**src/rtl/sram_uart_host_if.sv**
```systemverilog
// Request/response, TX byte-stream and RX byte-stream signals of the SRAM UART host.
// The master side drives requests and the link; the slave side is the host engine.
interface sram_uart_host_if #(
  parameter int ADDR_W = 5
);
  logic              req_valid;
  logic              req_ready;
  logic [1:0]        req_op;
  logic [ADDR_W-1:0] req_addr;
  logic [31:0]       req_wdata;
  logic              rsp_valid;
  logic [31:0]       rsp_rdata;
  logic              rsp_err;
  logic              tx_valid;
  logic              tx_ready;
  logic [7:0]        tx_data;
  logic              rx_valid;
  logic              rx_ready;
  logic [7:0]        rx_data;
  logic              rx_stray;
  logic              busy;

  modport master (
    output req_valid, req_op, req_addr, req_wdata, tx_ready, rx_valid, rx_data,
    input  req_ready, rsp_valid, rsp_rdata, rsp_err, tx_valid, tx_data, rx_ready,
           rx_stray, busy
  );

  modport slave (
    input  req_valid, req_op, req_addr, req_wdata, tx_ready, rx_valid, rx_data,
    output req_ready, rsp_valid, rsp_rdata, rsp_err, tx_valid, tx_data, rx_ready,
           rx_stray, busy
  );
endinterface

```
**src/rtl/sram_uart_host.sv**
```systemverilog
// Serializes word-level SRAM/SoC requests into command and data bytes and
// reassembles 4-byte read responses, with a per-byte response timeout.
module sram_uart_host #(
  parameter int ADDR_W      = 5,
  parameter int TIMEOUT_W   = 16,
  parameter int RSP_TIMEOUT = 50000
) (
  input logic              clk,
  input logic              rst_n,
  sram_uart_host_if.slave  bus
);
  localparam logic [2:0] IDLE     = 3'd0;
  localparam logic [2:0] CMD      = 3'd1;
  localparam logic [2:0] WDATA    = 3'd2;
  localparam logic [2:0] RCOLLECT = 3'd3;
  localparam logic [2:0] DONE     = 3'd4;

  localparam logic [1:0] OP_WR = 2'b00;
  localparam logic [1:0] OP_RD = 2'b01;

  localparam bit                   TMO_EN   = (RSP_TIMEOUT != 0);
  localparam logic [TIMEOUT_W-1:0] TMO_LAST = TIMEOUT_W'(RSP_TIMEOUT - 1);

  logic [2:0]           state_q, state_d;
  logic [1:0]           op_q, op_d;
  logic [ADDR_W-1:0]    addr_q, addr_d;
  logic [31:0]          wdata_q, wdata_d;
  logic [1:0]           cnt_q, cnt_d;
  logic [TIMEOUT_W-1:0] tmo_q, tmo_d;
  logic [31:0]          shift_q, shift_d;
  logic                 err_q, err_d;
  logic                 tx_valid_q, tx_valid_d;
  logic [7:0]           tx_data_q, tx_data_d;
  logic                 rsp_valid_q, rsp_valid_d;
  logic [31:0]          rsp_rdata_q, rsp_rdata_d;
  logic                 rsp_err_q, rsp_err_d;
  logic                 rx_stray_q, rx_stray_d;

  logic req_ready, req_fire, tx_fire, rx_fire;

  // The op field alone picks the upper command bits; SoC commands carry no address.
  function automatic logic [7:0] cmd_byte(input logic [1:0] op, input logic [ADDR_W-1:0] addr);
    case (op)
      2'b00:   cmd_byte = {3'b000, addr};
      2'b01:   cmd_byte = {3'b001, addr};
      2'b10:   cmd_byte = 8'h40;
      default: cmd_byte = 8'h80;
    endcase
  endfunction

  assign req_ready = rst_n && (state_q == IDLE);
  assign req_fire  = bus.req_valid && req_ready;
  assign tx_fire   = tx_valid_q && bus.tx_ready;
  assign rx_fire   = bus.rx_valid;

  always_comb begin
    // NOTE: every *_d starts from its held value so no path leaves a signal unassigned (no latches).
    state_d     = state_q;
    op_d        = op_q;
    addr_d      = addr_q;
    wdata_d     = wdata_q;
    cnt_d       = cnt_q;
    tmo_d       = tmo_q;
    shift_d     = shift_q;
    err_d       = err_q;
    tx_valid_d  = tx_valid_q;
    tx_data_d   = tx_data_q;
    rsp_valid_d = 1'b0;
    rsp_rdata_d = rsp_rdata_q;
    rsp_err_d   = rsp_err_q;
    rx_stray_d  = rx_fire && (state_q != RCOLLECT);

    case (state_q)
      IDLE: if (req_fire) begin
        op_d       = bus.req_op;
        addr_d     = bus.req_addr;
        wdata_d    = bus.req_wdata;
        tx_valid_d = 1'b1;
        tx_data_d  = cmd_byte(bus.req_op, bus.req_addr);
        state_d    = CMD;
      end
      CMD: if (tx_fire) begin
        cnt_d = 2'd0;
        if (op_q == OP_WR) begin
          tx_data_d = wdata_q[7:0];
          state_d   = WDATA;
        end else if (op_q == OP_RD) begin
          tx_valid_d = 1'b0;
          tmo_d      = '0;
          shift_d    = '0;
          err_d      = 1'b0;
          state_d    = RCOLLECT;
        end else begin
          tx_valid_d = 1'b0;
          state_d    = DONE;
        end
      end
      WDATA: if (tx_fire) begin
        if (cnt_q == 2'd3) begin
          tx_valid_d = 1'b0;
          state_d    = DONE;
        end else begin
          cnt_d     = cnt_q + 2'd1;
          tx_data_d = wdata_q[{cnt_q + 2'd1, 3'b000} +: 8];
        end
      end
      RCOLLECT: begin
        // A byte landing on the timeout cycle takes priority over the timeout.
        if (rx_fire) begin
          shift_d = {bus.rx_data, shift_q[31:8]};
          cnt_d   = cnt_q + 2'd1;
          tmo_d   = '0;
          if (cnt_q == 2'd3) state_d = DONE;
        end else if (TMO_EN && (tmo_q == TMO_LAST)) begin
          err_d   = 1'b1;
          state_d = DONE;
        end else begin
          tmo_d = tmo_q + 1'b1;
        end
      end
      DONE: begin
        rsp_valid_d = 1'b1;
        rsp_rdata_d = (op_q == OP_RD) ? shift_q : 32'h0;
        rsp_err_d   = (op_q == OP_RD) && err_q;
        state_d     = IDLE;
      end
      default: state_d = IDLE;
    endcase
  end

  always_ff @(posedge clk or negedge rst_n) begin
    if (!rst_n) begin
      state_q     <= IDLE;
      op_q        <= 2'b00;
      addr_q      <= '0;
      wdata_q     <= '0;
      cnt_q       <= '0;
      tmo_q       <= '0;
      shift_q     <= '0;
      err_q       <= 1'b0;
      tx_valid_q  <= 1'b0;
      tx_data_q   <= '0;
      rsp_valid_q <= 1'b0;
      rsp_rdata_q <= '0;
      rsp_err_q   <= 1'b0;
      rx_stray_q  <= 1'b0;
    end else begin
      // NOTE: non-blocking updates so every flop samples pre-edge values.
      state_q     <= state_d;
      op_q        <= op_d;
      addr_q      <= addr_d;
      wdata_q     <= wdata_d;
      cnt_q       <= cnt_d;
      tmo_q       <= tmo_d;
      shift_q     <= shift_d;
      err_q       <= err_d;
      tx_valid_q  <= tx_valid_d;
      tx_data_q   <= tx_data_d;
      rsp_valid_q <= rsp_valid_d;
      rsp_rdata_q <= rsp_rdata_d;
      rsp_err_q   <= rsp_err_d;
      rx_stray_q  <= rx_stray_d;
    end
  end

  assign bus.req_ready = req_ready;
  assign bus.rsp_valid = rsp_valid_q;
  assign bus.rsp_rdata = rsp_rdata_q;
  assign bus.rsp_err   = rsp_err_q;
  assign bus.tx_valid  = tx_valid_q;
  assign bus.tx_data   = tx_data_q;
  assign bus.rx_ready  = 1'b1;
  assign bus.rx_stray  = rx_stray_q;
  assign bus.busy      = (state_q != IDLE);
endmodule

```
**src/flat_wrapper.sv**
```systemverilog
// flat-port wrapper written by rule: the top's interface ports become plain ports
module sram_uart_host_flat 
#(
  parameter int ADDR_W      = 5,
  parameter int TIMEOUT_W   = 16,
  parameter int RSP_TIMEOUT = 50000
)
  (clk, rst_n, bus_req_valid, bus_req_op, bus_req_addr, bus_req_wdata, bus_tx_ready, bus_rx_valid, bus_rx_data, bus_req_ready, bus_rsp_valid, bus_rsp_rdata, bus_rsp_err, bus_tx_valid, bus_tx_data, bus_rx_ready, bus_rx_stray, bus_busy);
  sram_uart_host_if #(.ADDR_W(ADDR_W)) bus_i ();
  input logic clk;
  input logic rst_n;
  input wire logic [$bits(bus_i.req_valid)-1:0] bus_req_valid;
  input wire logic [$bits(bus_i.req_op)-1:0] bus_req_op;
  input wire logic [$bits(bus_i.req_addr)-1:0] bus_req_addr;
  input wire logic [$bits(bus_i.req_wdata)-1:0] bus_req_wdata;
  input wire logic [$bits(bus_i.tx_ready)-1:0] bus_tx_ready;
  input wire logic [$bits(bus_i.rx_valid)-1:0] bus_rx_valid;
  input wire logic [$bits(bus_i.rx_data)-1:0] bus_rx_data;
  output wire logic [$bits(bus_i.req_ready)-1:0] bus_req_ready;
  output wire logic [$bits(bus_i.rsp_valid)-1:0] bus_rsp_valid;
  output wire logic [$bits(bus_i.rsp_rdata)-1:0] bus_rsp_rdata;
  output wire logic [$bits(bus_i.rsp_err)-1:0] bus_rsp_err;
  output wire logic [$bits(bus_i.tx_valid)-1:0] bus_tx_valid;
  output wire logic [$bits(bus_i.tx_data)-1:0] bus_tx_data;
  output wire logic [$bits(bus_i.rx_ready)-1:0] bus_rx_ready;
  output wire logic [$bits(bus_i.rx_stray)-1:0] bus_rx_stray;
  output wire logic [$bits(bus_i.busy)-1:0] bus_busy;
  assign bus_i.req_valid = bus_req_valid;
  assign bus_i.req_op = bus_req_op;
  assign bus_i.req_addr = bus_req_addr;
  assign bus_i.req_wdata = bus_req_wdata;
  assign bus_i.tx_ready = bus_tx_ready;
  assign bus_i.rx_valid = bus_rx_valid;
  assign bus_i.rx_data = bus_rx_data;
  assign bus_req_ready = bus_i.req_ready;
  assign bus_rsp_valid = bus_i.rsp_valid;
  assign bus_rsp_rdata = bus_i.rsp_rdata;
  assign bus_rsp_err = bus_i.rsp_err;
  assign bus_tx_valid = bus_i.tx_valid;
  assign bus_tx_data = bus_i.tx_data;
  assign bus_rx_ready = bus_i.rx_ready;
  assign bus_rx_stray = bus_i.rx_stray;
  assign bus_busy = bus_i.busy;
  sram_uart_host #(.ADDR_W(ADDR_W), .TIMEOUT_W(TIMEOUT_W), .RSP_TIMEOUT(RSP_TIMEOUT)) u_core (.clk(clk), .rst_n(rst_n), .bus(bus_i));
endmodule
```
**config.mk**
```make
export PLATFORM = asap7
export DESIGN_NAME = sram_uart_host_flat
export DESIGN_NICKNAME = d
export VERILOG_FILES = /design/src/rtl/sram_uart_host_if.sv /design/src/rtl/sram_uart_host.sv /design/src/flat_wrapper.sv
export SDC_FILE = /design/constraint.sdc
export NUM_CORES = 1
export LEC_CHECK = 0
export ABC_AREA = 1
export BUFFER_PORTS_ARGS = -buffer_cell BUFx2_ASAP7_75t_R
export CAP_MARGIN = 20
export CORE_AREA = 1.2 1.2 18.7 18.9
export CORNER = TC
export CTS_CLUSTER_SIZE = 16
export DETAILED_ROUTE_END_ITERATION = 12
export DIE_AREA = 0 0 19.9 20.1
export PLACE_DENSITY = 0.65
export SETUP_SLACK_MARGIN = 2.0
export SYNTH_ARGS = -nofsm -noshare
export SYNTH_HDL_FRONTEND = slang
export SYNTH_SLANG_ARGS = --single-unit
```
**constraint.sdc**
```tcl
# times in ps, capacitances in fF
create_clock -name clk -period 300 [get_ports clk]
set_input_delay 45 -clock clk [delete_from_list [all_inputs] [get_ports clk]]
set_output_delay 45 -clock clk [all_outputs]
set_load 0.5 [all_outputs]
```
==> results of run 1 <==
## synthesized netlist by cell type (all sizes together) (2+ instances only)
library cell  number  share of area (%)
AND2               9               0.86
AND3              17                1.5
AND4               2               0.19
AO21              41                3.4
AOI21             14                1.5
AOI211             2               0.33
AOI22              2               0.28
BUF               40                3.6
DFFASRHQN        132                 47
INV              104                4.5
NAND2             85                7.6
NAND3             12                1.8
NOR2              54                4.7
NOR3               7                1.1
OA21              34                3.3
OA22               3               0.41
OAI21            102                 11
OAI22             12                1.7
OR3               37                3.1
XOR2               8                1.2
## cell families (layout without fill, tap and decap cells)
logic type / count (synthesis) / in the layout / synth area share [%]
other: 1 / 133 / 0.04139
AND/OR/NAND/NOR: 223 / 223 / 20.90
AO/OA/AOI/OAI: 211 / 211 / 22.27
buffers and inverters: 144 / 366 / 8.084
XOR/XNOR: 9 / 9 / 1.366
flip-flops: 132 / 132 / 47.34
## area by class of cell
class                      count  area [um2]  area share [%]
clock buffer                  21       3.995           2.948
clock inverter                11       1.545           1.141
inverter                     104       4.724           3.486
multi-input combinational    443       47.25           34.88
sequential                   132       50.04           36.93
tap                          130       3.791           2.798
tie                          133       5.817           4.294
timing repair buffer         230       18.33           13.53
## registers in the layout (all words and copies together), names as in the netlist
signal / count
u_core.err_q: 1
u_core.wdata_q: 32
u_core.op_q: 2
u_core.cnt_q: 2
u_core.tmo_q: 16
u_core.bus.rsp_rdata: 32
u_core.shift_q: 32
u_core.bus.rsp_err: 1
u_core.state_q: 3
u_core.bus.tx_data: 8
u_core.bus.tx_valid: 1
u_core.bus.rsp_valid: 1
u_core.bus.rx_stray: 1
## how the worst max path moves through the flow
stage / slack [ps] / from / to / depth (start not counted)
floorplan: 3 / u_core.state_q[2] / u_core.bus.rsp_rdata[10] / 7
global placement: -3 / u_core.state_q[2] / u_core.bus.tx_data[0] / 8
detailed placement: -8 / u_core.state_q[2] / u_core.bus.tx_data[1] / 8
CTS: -2 / u_core.state_q[0] / bus_req_ready / 5
global route: -10 / u_core.state_q[0] / bus_req_ready / 5
finish: -2 / u_core.state_q[0] / bus_req_ready / 5
## timing repair
item | CTS | global route
setup buffers | 6 | 2
hold buffers | 79 | 0
pin swaps | 3 | 5
hold endpoints to repair | 70 | 0
gates resized for setup | 7 | 5
endpoints found under the setup margin | 4 | 25
## worst min-delay path, cell delays in order
cell and delay [ps]:
BUFx2 15, NAND2x1 12, OAI22x1 9, NOR2x1 10, OAI21x1 9
## layer usage
| layer | global-route usage, % | vias to the layer above |
|---|---|---|
| M1 | - | 2883 |
| M5 | 1.334 | 0 |
| M7 | 0 | - |
| M4 | 2.152 | 49 |
| M3 | 13.80 | 380 |
| M6 | 0 | 0 |
| M2 | 15.73 | 4179 |
## power breakdown
group | leakage, uW | total, uW | internal (uW) | switching, uW
clock | 0.00728 | 533 | 294 | 238
sequential | 0.0208 | 878 | 723 | 155
combinational | 0.0715 | 1240 | 540 | 698
total | 0.0997 | 2650 | 1560 | 1090
## cells in the final DEF, fill, tap and decap left out, types with 8 or more instances in the layout
cell,n
NAND2x2,12
NAND3x1,12
DFFASRHQNx1,132
AO21x1,40
AOI21x1,14
OAI22x1,12
BUFx6f,9
BUFx3,44
XOR2x2,8
AND3x1,16
BUFx2,175
BUFx10,17
NAND2x1,73
OR3x1,37
NOR2x1,47
OA21x2,34
INVx1,98
TIEHIx1,133
OAI21x1,102
## stage by stage
stage          power, uW  instance area (um2)  setup slack (ps)  setup TNS (ps)  utilization (%)
2_1_floorplan       1840                111.5             3.379               0                -
3_3_place_gp        2055                123.0            -2.516          -4.744            40.17
3_5_place_dp        2068                123.0            -7.512          -15.15            40.17
4_1_cts             2648                135.1            -2.491          -2.491            44.14
5_1_grt             2751                135.5            -9.925          -16.18            44.26
6_report            2649                135.5            -1.685          -1.685            44.26
==> flow_summary.json, run 1 <==
{
  "period_needed_ps": 301.7,
  "grt_max_degree": 106,
  "first_global_vias": 7099,
  "setup_violations": 1,
  "rr_worst_depth": 8,
  "clkSlewWorstSetupHoldPaths_ps": 16,
  "n_fill_cell": 1490,
  "topRoutingLayerUsed": "M5",
  "async_reset_ff_share_pct": 100.0,
  "rsz0062_at_grt": "true",
  "die_area_um2": 400.0,
  "routed_via_density": 6.222,
  "fp.dieW_um": 19.90,
  "reg2reg_slack_ps": 8,
  "clock_latency_ps": 85,
  "m4_wirelength_um": 190,
  "final_cells": 1204,
  "io_pins": 99,
  "routed-wl-m3_mm": 1.101,
  "antenna_left": 0,
  "holdPathStages": 5,
  "grt_first_pass_wirelength_mm": 3.534,
  "synthCells": 720,
  "hold_end": "u_core.bus.tx_data[0]",
  "crit_family": "flip-flops",
  "clockRootBuffer": "BUFx4",
  "synth_seq_cells": 132,
  "outcome": "complete, but fails checks",
  "cts_buffers": 17,
  "synthesis.area_um2": 105.7,
  "track_usage_pct": 6.777,
  "setup_ws_ps": -1.685,
  "finClkSkew_ps": 6.086,
  "worstMarginPinSlew_ps": 261.8,
  "h-tree-depth": 4,
  "portBuffers": 97,
  "wl_m2_um": 859,
  "start_util_pct": 34.53,
  "p_per_area_nw_per_um2": 19550,
  "critical_path_class": "flop to primary output",
  "max-slew-margin-rel_pct": 18.18,
  "critPathLaunchType": "flop",
  "ys_types": 34,
  "violations": "negative setup slack",
  "nNetsFinal": 1113,
  "std_cell_rows": 65,
  "maxCapViolCount": 0,
  "placedCellCount": 1085,
  "num_vias": 7491,
  "worstPathRequired_ps": 255,
  "die_h_um": 20.10,
  "ys_seq_area_share_pct": 47.34,
  "cp_common_cell": "BUFx6f",
  "p_leak_uw": 0.09966,
  "dr.pass1.iters": 4,
  "ir_drop_uv": 7558,
  "cts.sink_count": 132,
  "r2r_start": "u_core.state_q[2]",
  "hold_class": "input pin to flop",
  "critPathBufInv": 2,
  "drive_gt1_share_pct": 32.12,
  "area_delta_synth_final_pct": 28.20,
  "core_area_um2": 306.1,
  "slowest_stage": "DFFASRHQNx1",
  "clockBufferDepth": 2,
  "yosys_warnings": 1,
  "grt_overflow": 0,
  "dp_hpwl_mm": 1.552,
  "wl_per_cell_um": 1.821,
  "whs_ps": 3.332,
  "worstHoldStart": "bus_req_addr[0]",
  "path_cells": "BUFx6f -> NAND2x2 -> NOR2x2 -> AND2x4 -> BUFx6f",
  "ys.flop_type": "DFFASRHQNx1",
  "arrival_ps": 257,
  "critPathMaxStageDelay_ps": 68,
  "remaining_drc_errors": 0,
  "cp_max_fo": 6,
  "cts_tree": "built",
  "cp-end-kind": "primary output",
  "max_freq_mhz": 3315,
  "reg2reg_to": "u_core.tmo_q[6]",
  "slew_violations": 0,
  "hold_viol": 0,
  "place_congestion": 0.5611,
  "period_share_pct": 100.6,
  "avgSynthCellArea_um2": 0.1468,
  "drt-initial-drc-count": 191,
  "finalWirelength_mm": 2.193,
  "diodes": 0
}
No activity file was read; power rests on OpenSTA's default activity.
==> run 2, diff against run 1 <==
--- a/config.mk
+++ b/config.mk
@@ -10,7 +10,7 @@
 export CAP_MARGIN = 20
 export CORE_AREA = 1.2 1.2 18.7 18.9
 export CORNER = TC
-export CTS_CLUSTER_SIZE = 16
+export CTS_BUF_LIST = BUFx2_ASAP7_75t_R BUFx4_ASAP7_75t_R BUFx8_ASAP7_75t_R
 export DETAILED_ROUTE_END_ITERATION = 12
 export DIE_AREA = 0 0 19.9 20.1
 export PLACE_DENSITY = 0.65
==> run 2 against run 1 <==
  * The flow now finishes without violations
  * Combinational power is essentially flat
  * Fmax grew 1.0%
  * Critical path depth is the same
  * Via count shrank 1.9%
  * Final area shrank 1.6%
  * Total power shrank 3.0%
  * Critical path type unchanged
==> flow_summary.json, run 2 (synthesized netlist as in run 1, its figures left out) <==
{
  "ir_drop_uv": 7046,
  "routed-wl-m3_mm": 1.078,
  "critical_path_class": "flop to primary output",
  "crit_family": "flip-flops",
  "rsz0062_at_grt": "true",
  "place_congestion": 0.5611,
  "n_fill_cell": 1494,
  "cts_buffers": 17,
  "drt-initial-drc-count": 176,
  "wl_per_cell_um": 1.842,
  "track_usage_pct": 6.657,
  "whs_ps": 1.700,
  "dp_slack_ps": -7.512,
  "clockBufferDepth": 2,
  "seqPwrFrac_pct": 34.1,
  "finClkSkew_ps": 5.536,
  "grt_first_pass_wirelength_mm": 3.463,
  "grt_overflow": 0,
  "hold_viol": 0,
  "switchingPower_uw": 1079,
  "critPathLaunchType": "flop",
  "maxCapViolCount": 0,
  "clockPowerShare_pct": 18.0,
  "critPathMaxStageDelay_ps": 69,
  "power_frac_comb_pct": 47.9,
  "multi_input_area_um2": 47.25,
  "layout_commonest_cell": "BUFx2",
  "ff_latch_area_um2": 50.04,
  "slew_violations": 0,
  "worstMarginPinSlew_ps": 246.8,
  "wl_m2_um": 855,
  "critPathBufInv": 2,
  "routed_via_density": 6.219,
  "area_delta_synth_final_pct": 26.10,
  "fp.dieW_um": 19.90,
  "clkSlewWorstSetupHoldPaths_ps": 18,
  "m4_wirelength_um": 202,
  "slowest_stage": "DFFASRHQNx1",
  "first_global_vias": 6865,
  "hold_class": "input pin to async pin",
  "cp_max_fo": 5,
  "grt_max_degree": 106,
  "clockRootBuffer": "BUFx4",
  "arrival_ps": 254,
  "die_area_um2": 400.0,
  "p_leak_uw": 0.09682,
  "dr.pass1.iters": 6,
  "drive_gt1_share_pct": 30.70,
  "std_cell_rows": 65,
  "max_freq_mhz": 3349,
  "path_cells": "BUFx6f -> NAND2x2 -> NOR2x2 -> AND2x4 -> BUFx6f",
  "cp_common_cell": "BUFx6f",
  "final_cell_mix": "BUFx2, TIEHIx1, DFFASRHQNx1",
  "cp-end-kind": "primary output",
  "setup_ws_ps": 1.406,
  "dp_hpwl_mm": 1.552,
  "num_vias": 7351,
  "h-tree-depth": 4,
  "p_per_area_nw_per_um2": 19290,
  "cts_tree": "built",
  "max-slew-margin-rel_pct": 22.89,
  "setup_violations": 0,
  "die_h_um": 20.10,
  "intPower_uw": 1492,
  "diodes": 0,
  "period_needed_ps": 298.6,
  "period_share_pct": 99.53,
  "start_util_pct": 34.53,
  "outcome": "completed",
  "portBuffers": 97,
  "io_pins": 99,
  "finalWirelength_mm": 2.177,
  "worstPathRequired_ps": 255,
  "cts.sink_count": 132,
  "remaining_drc_errors": 0,
  "swShare_pct": 41.98,
  "clock_latency_ps": 79,
  "nNetsFinal": 1091,
  "antenna_left": 0,
  "core_area_um2": 306.1
}
==> run 2: changes by cell type in the layout (fill, tap and decap cells not counted), sizes merged <==
cell	previous run	this run
INV	113	114
BUF	251	228
==> run 2: final timing paths <==
kind,startpoint,to,slack [ps],depth (start not counted)
worst min-delay path,rst_n,u_core.wdata_q[12],2,2
max in group asynchronous,rst_n,u_core.bus.tx_data[5],216,2
min in group clk,bus_rx_data[7],u_core.shift_q[31],4,4
worst max-delay path,u_core.state_q[0],bus_req_ready,1,5
worst max register to register,u_core.state_q[0],u_core.tmo_q[1],9,8
worst min register to register,u_core.shift_q[25],u_core.shift_q[17],55,1
==> run 2: timing repair <==
action,in CTS,in global routing
endpoints found under the setup margin,4,35
setup buffers,5,3
hold buffers,42,15
hold endpoints to repair,40,15
pin swaps,2,9
resized for setup,5,7
==> run 2: cell type report <==
class | count | share of cell area [%]
Clock buffer | 20 | 2.494
Clock inverter | 12 | 1.203
Inverter | 104 | 3.544
Multi-Input combinational cell | 443 | 35.46
Sequential cell | 132 | 37.55
Tap cell | 130 | 2.844
Tie cell | 133 | 4.365
Timing Repair Buffer | 208 | 12.55
==> run 2: metrics by stage <==
stage               total power [uW]  TNS (ps)  utilization [%]  area (um2)  cells
global placement                2055    -4.744            40.17       123.0   1085
detailed placement              2068    -15.15            40.17       123.0   1085
CTS                             2561   -0.5644            43.01       131.6   1164
global route                    2672    -12.54            43.54       133.3   1182
finish                          2571         0            43.54       133.3   1182
floorplan                       1840         0                -       111.5    852
==> run 2: power by group through the flow <==
stage	Sequential, uW	Combinational, uW	Clock, uW
CTS	879	1210	468
finish	877	1230	463
detailed placement	894	1170	0
global route	891	1300	483
floorplan	869	971	0
global placement	892	1160	0
==> run 2: layer usage <==
metal | GRT usage (%) | up-vias | share of wire, %
M2 | 15.73 | 4084 | 39
M4 | 2.122 | 39 | 9.3
M7 | 0 | - | 0
M5 | 1.294 | 0 | 1.8
M3 | 13.34 | 389 | 50
M1 | - | 2839 | -
M6 | 0 | 0 | 0
==> run 3, diff against run 2 <==
--- a/config.mk
+++ b/config.mk
@@ -8,12 +8,13 @@
 export ABC_AREA = 1
 export BUFFER_PORTS_ARGS = -buffer_cell BUFx2_ASAP7_75t_R
 export CAP_MARGIN = 20
-export CORE_AREA = 1.2 1.2 18.7 18.9
+export CORE_AREA = 1.2 1.2 21.4 16.6
 export CORNER = TC
 export CTS_BUF_LIST = BUFx2_ASAP7_75t_R BUFx4_ASAP7_75t_R BUFx8_ASAP7_75t_R
 export DETAILED_ROUTE_END_ITERATION = 12
-export DIE_AREA = 0 0 19.9 20.1
+export DIE_AREA = 0 0 22.6 17.8
 export PLACE_DENSITY = 0.65
+export REMOVE_ABC_BUFFERS = 1
 export SETUP_SLACK_MARGIN = 2.0
 export SYNTH_ARGS = -nofsm -noshare
 export SYNTH_HDL_FRONTEND = slang
==> run 3 against run 2 <==
  * Total power is 0.90% higher
  * Sequential share of layout area is 0.48 points lower
  * Clock power hardly changed
  * Count of clock-buffer cells in the layout is 3 lower
  * Final cell count is 0.59% higher
==> flow_summary.json, run 3 (synthesized netlist as in run 1, its figures left out) <==
{
  "worstMarginPinSlew_ps": 166.5,
  "grt_max_degree": 102,
  "max-slew-margin-rel_pct": 47.96,
  "hold_class": "input pin to flop",
  "first_global_vias": 6662,
  "critPathLaunchType": "flop",
  "switchingPower_uw": 1099,
  "clockBufferDepth": 2,
  "core_area_um2": 304.5,
  "layout_commonest_cell": "BUFx2",
  "clkSlewWorstSetupHoldPaths_ps": 19,
  "wl_per_cell_um": 1.860,
  "m4_wirelength_um": 210,
  "dr.pass1.iters": 4,
  "clock_latency_ps": 81,
  "slew_violations": 0,
  "power_frac_comb_pct": 48.5,
  "intPower_uw": 1495,
  "period_share_pct": 97.14,
  "rsz0062_at_grt": "false",
  "worstPathRequired_ps": 358,
  "routed_via_density": 6.322,
  "arrival_ps": 350,
  "fp.dieW_um": 22.60,
  "ir_drop_uv": 7565,
  "drt-initial-drc-count": 167,
  "n_fill_cell": 1529,
  "clockRootBuffer": "BUFx4",
  "setup_ws_ps": 8.581,
  "die_h_um": 17.80,
  "hold_viol": 0,
  "track_usage_pct": 6.634,
  "portBuffers": 97,
  "p_per_area_nw_per_um2": 19220,
  "finClkSkew_ps": 5.528,
  "routed-wl-m3_mm": 1.009,
  "std_cell_rows": 56,
  "cts_buffers": 17,
  "io_pins": 99,
  "diodes": 0,
  "place_congestion": 0.5446,
  "dp_hpwl_mm": 1.571,
  "final_cell_mix": "BUFx2, TIEHIx1, DFFASRHQNx1",
  "swShare_pct": 42.38,
  "p_leak_uw": 0.09865,
  "period_needed_ps": 291.4,
  "cts.sink_count": 132,
  "seqPwrFrac_pct": 33.8,
  "topRoutingLayerUsed": "M5",
  "grt_overflow": 0,
  "area_delta_synth_final_pct": 27.74,
  "start_util_pct": 34.70,
  "nNetsFinal": 1116,
  "final_cells": 1189,
  "dp_slack_ps": 5.098,
  "finalInstanceArea_um2": 135.0,
  "num_vias": 7517,
  "cp-end-kind": "flop",
  "grt_first_pass_wirelength_mm": 3.433,
  "drive_gt1_share_pct": 32.40,
  "finalWirelength_mm": 2.212,
  "max_freq_mhz": 3431,
  "placedCellCount": 1066,
  "antenna_left": 0,
  "clockPowerShare_pct": 17.7,
  "wl_m2_um": 949,
  "h-tree-depth": 4,
  "placed_cell_area_um2": 122.4,
  "maxCapViolCount": 0,
  "remaining_drc_errors": 0,
  "cts_tree": "built",
  "setup_violations": 0,
  "critical_path_class": "flop to flop",
  "cp_max_fo": 33,
  "die_area_um2": 402.3,
  "outcome": "completed"
}
[run 3: critical path, cell delays in order, from the launching register on]
cell and delay [ps]:
DFFASRHQNx1 73, BUFx3 31, BUFx3 22, NOR2x2 15, NAND2x2 19, NAND2x2 30
INVx6 25, AO21x1 34, OAI21x1 9
[run 3: power by group through the flow]
stage	clock (uW)	sequential [uW]	combinational, uW
final	460	876	1260
after global routing	485	889	1330
after CTS	464	878	1220
after detailed placement	0	897	1180
after global placement	0	895	1170
after floorplan	0	894	857
[run 3: worst paths after layout]
check                              startpoint                     to  slack (ps)  cells past startpoint
setup / recovery            u_core.state_q[0]      u_core.shift_q[8]           9                      8
hold / removal                  bus_req_op[1]  u_core.bus.tx_data[7]           7                      4
setup reg to reg            u_core.state_q[0]      u_core.shift_q[8]           9                      8
hold reg to reg            u_core.shift_q[30]     u_core.shift_q[22]          55                      1
max in group asynchronous               rst_n     u_core.wdata_q[21]         214                      3
min in group asynchronous               rst_n     u_core.wdata_q[11]          14                      3
[run 3: layout make-up]
class | count | area (um2) | share of cell area (%)
Inverter | 104 | 4.739 | 3.510
Timing Repair Buffer | 233 | 18.57 | 13.76
Tap cell | 112 | 3.266 | 2.419
Multi-Input combinational cell | 443 | 47.31 | 35.04
Sequential cell | 132 | 50.04 | 37.06
Tie cell | 133 | 5.817 | 4.309
Clock buffer | 17 | 2.901 | 2.149
Clock inverter | 15 | 2.362 | 1.749
[run 3: per-stage QoR]
step	power, uW	TNS, ps	utilization [%]	hold WS [ps]
floorplan	1751	-14381	-	23.84
global placement	2070	0	40.19	56.18
detailed placement	2078	0	40.19	56.27
CTS	2561	0	43.32	0.2668
global route	2699	0	44.33	1.577
finish	2594	0	44.33	6.672
[run 3: routing by layer]
metal,GRT usage (%),vias up
M2,17.03,4177
M4,2.309,56
M5,1.400,0
M3,11.97,395
M6,0,0
M7,0,-
M1,-,2889
[run 3: what timing repair did]
action                     4_1_cts  5_1_grt
cloned                           0        1
hold buffers                    52       27
gates resized for setup          1       10
pin swaps                        1        6
setup buffers                    4        7
hold endpoints to repair        50       27
setup endpoints to repair        2       54
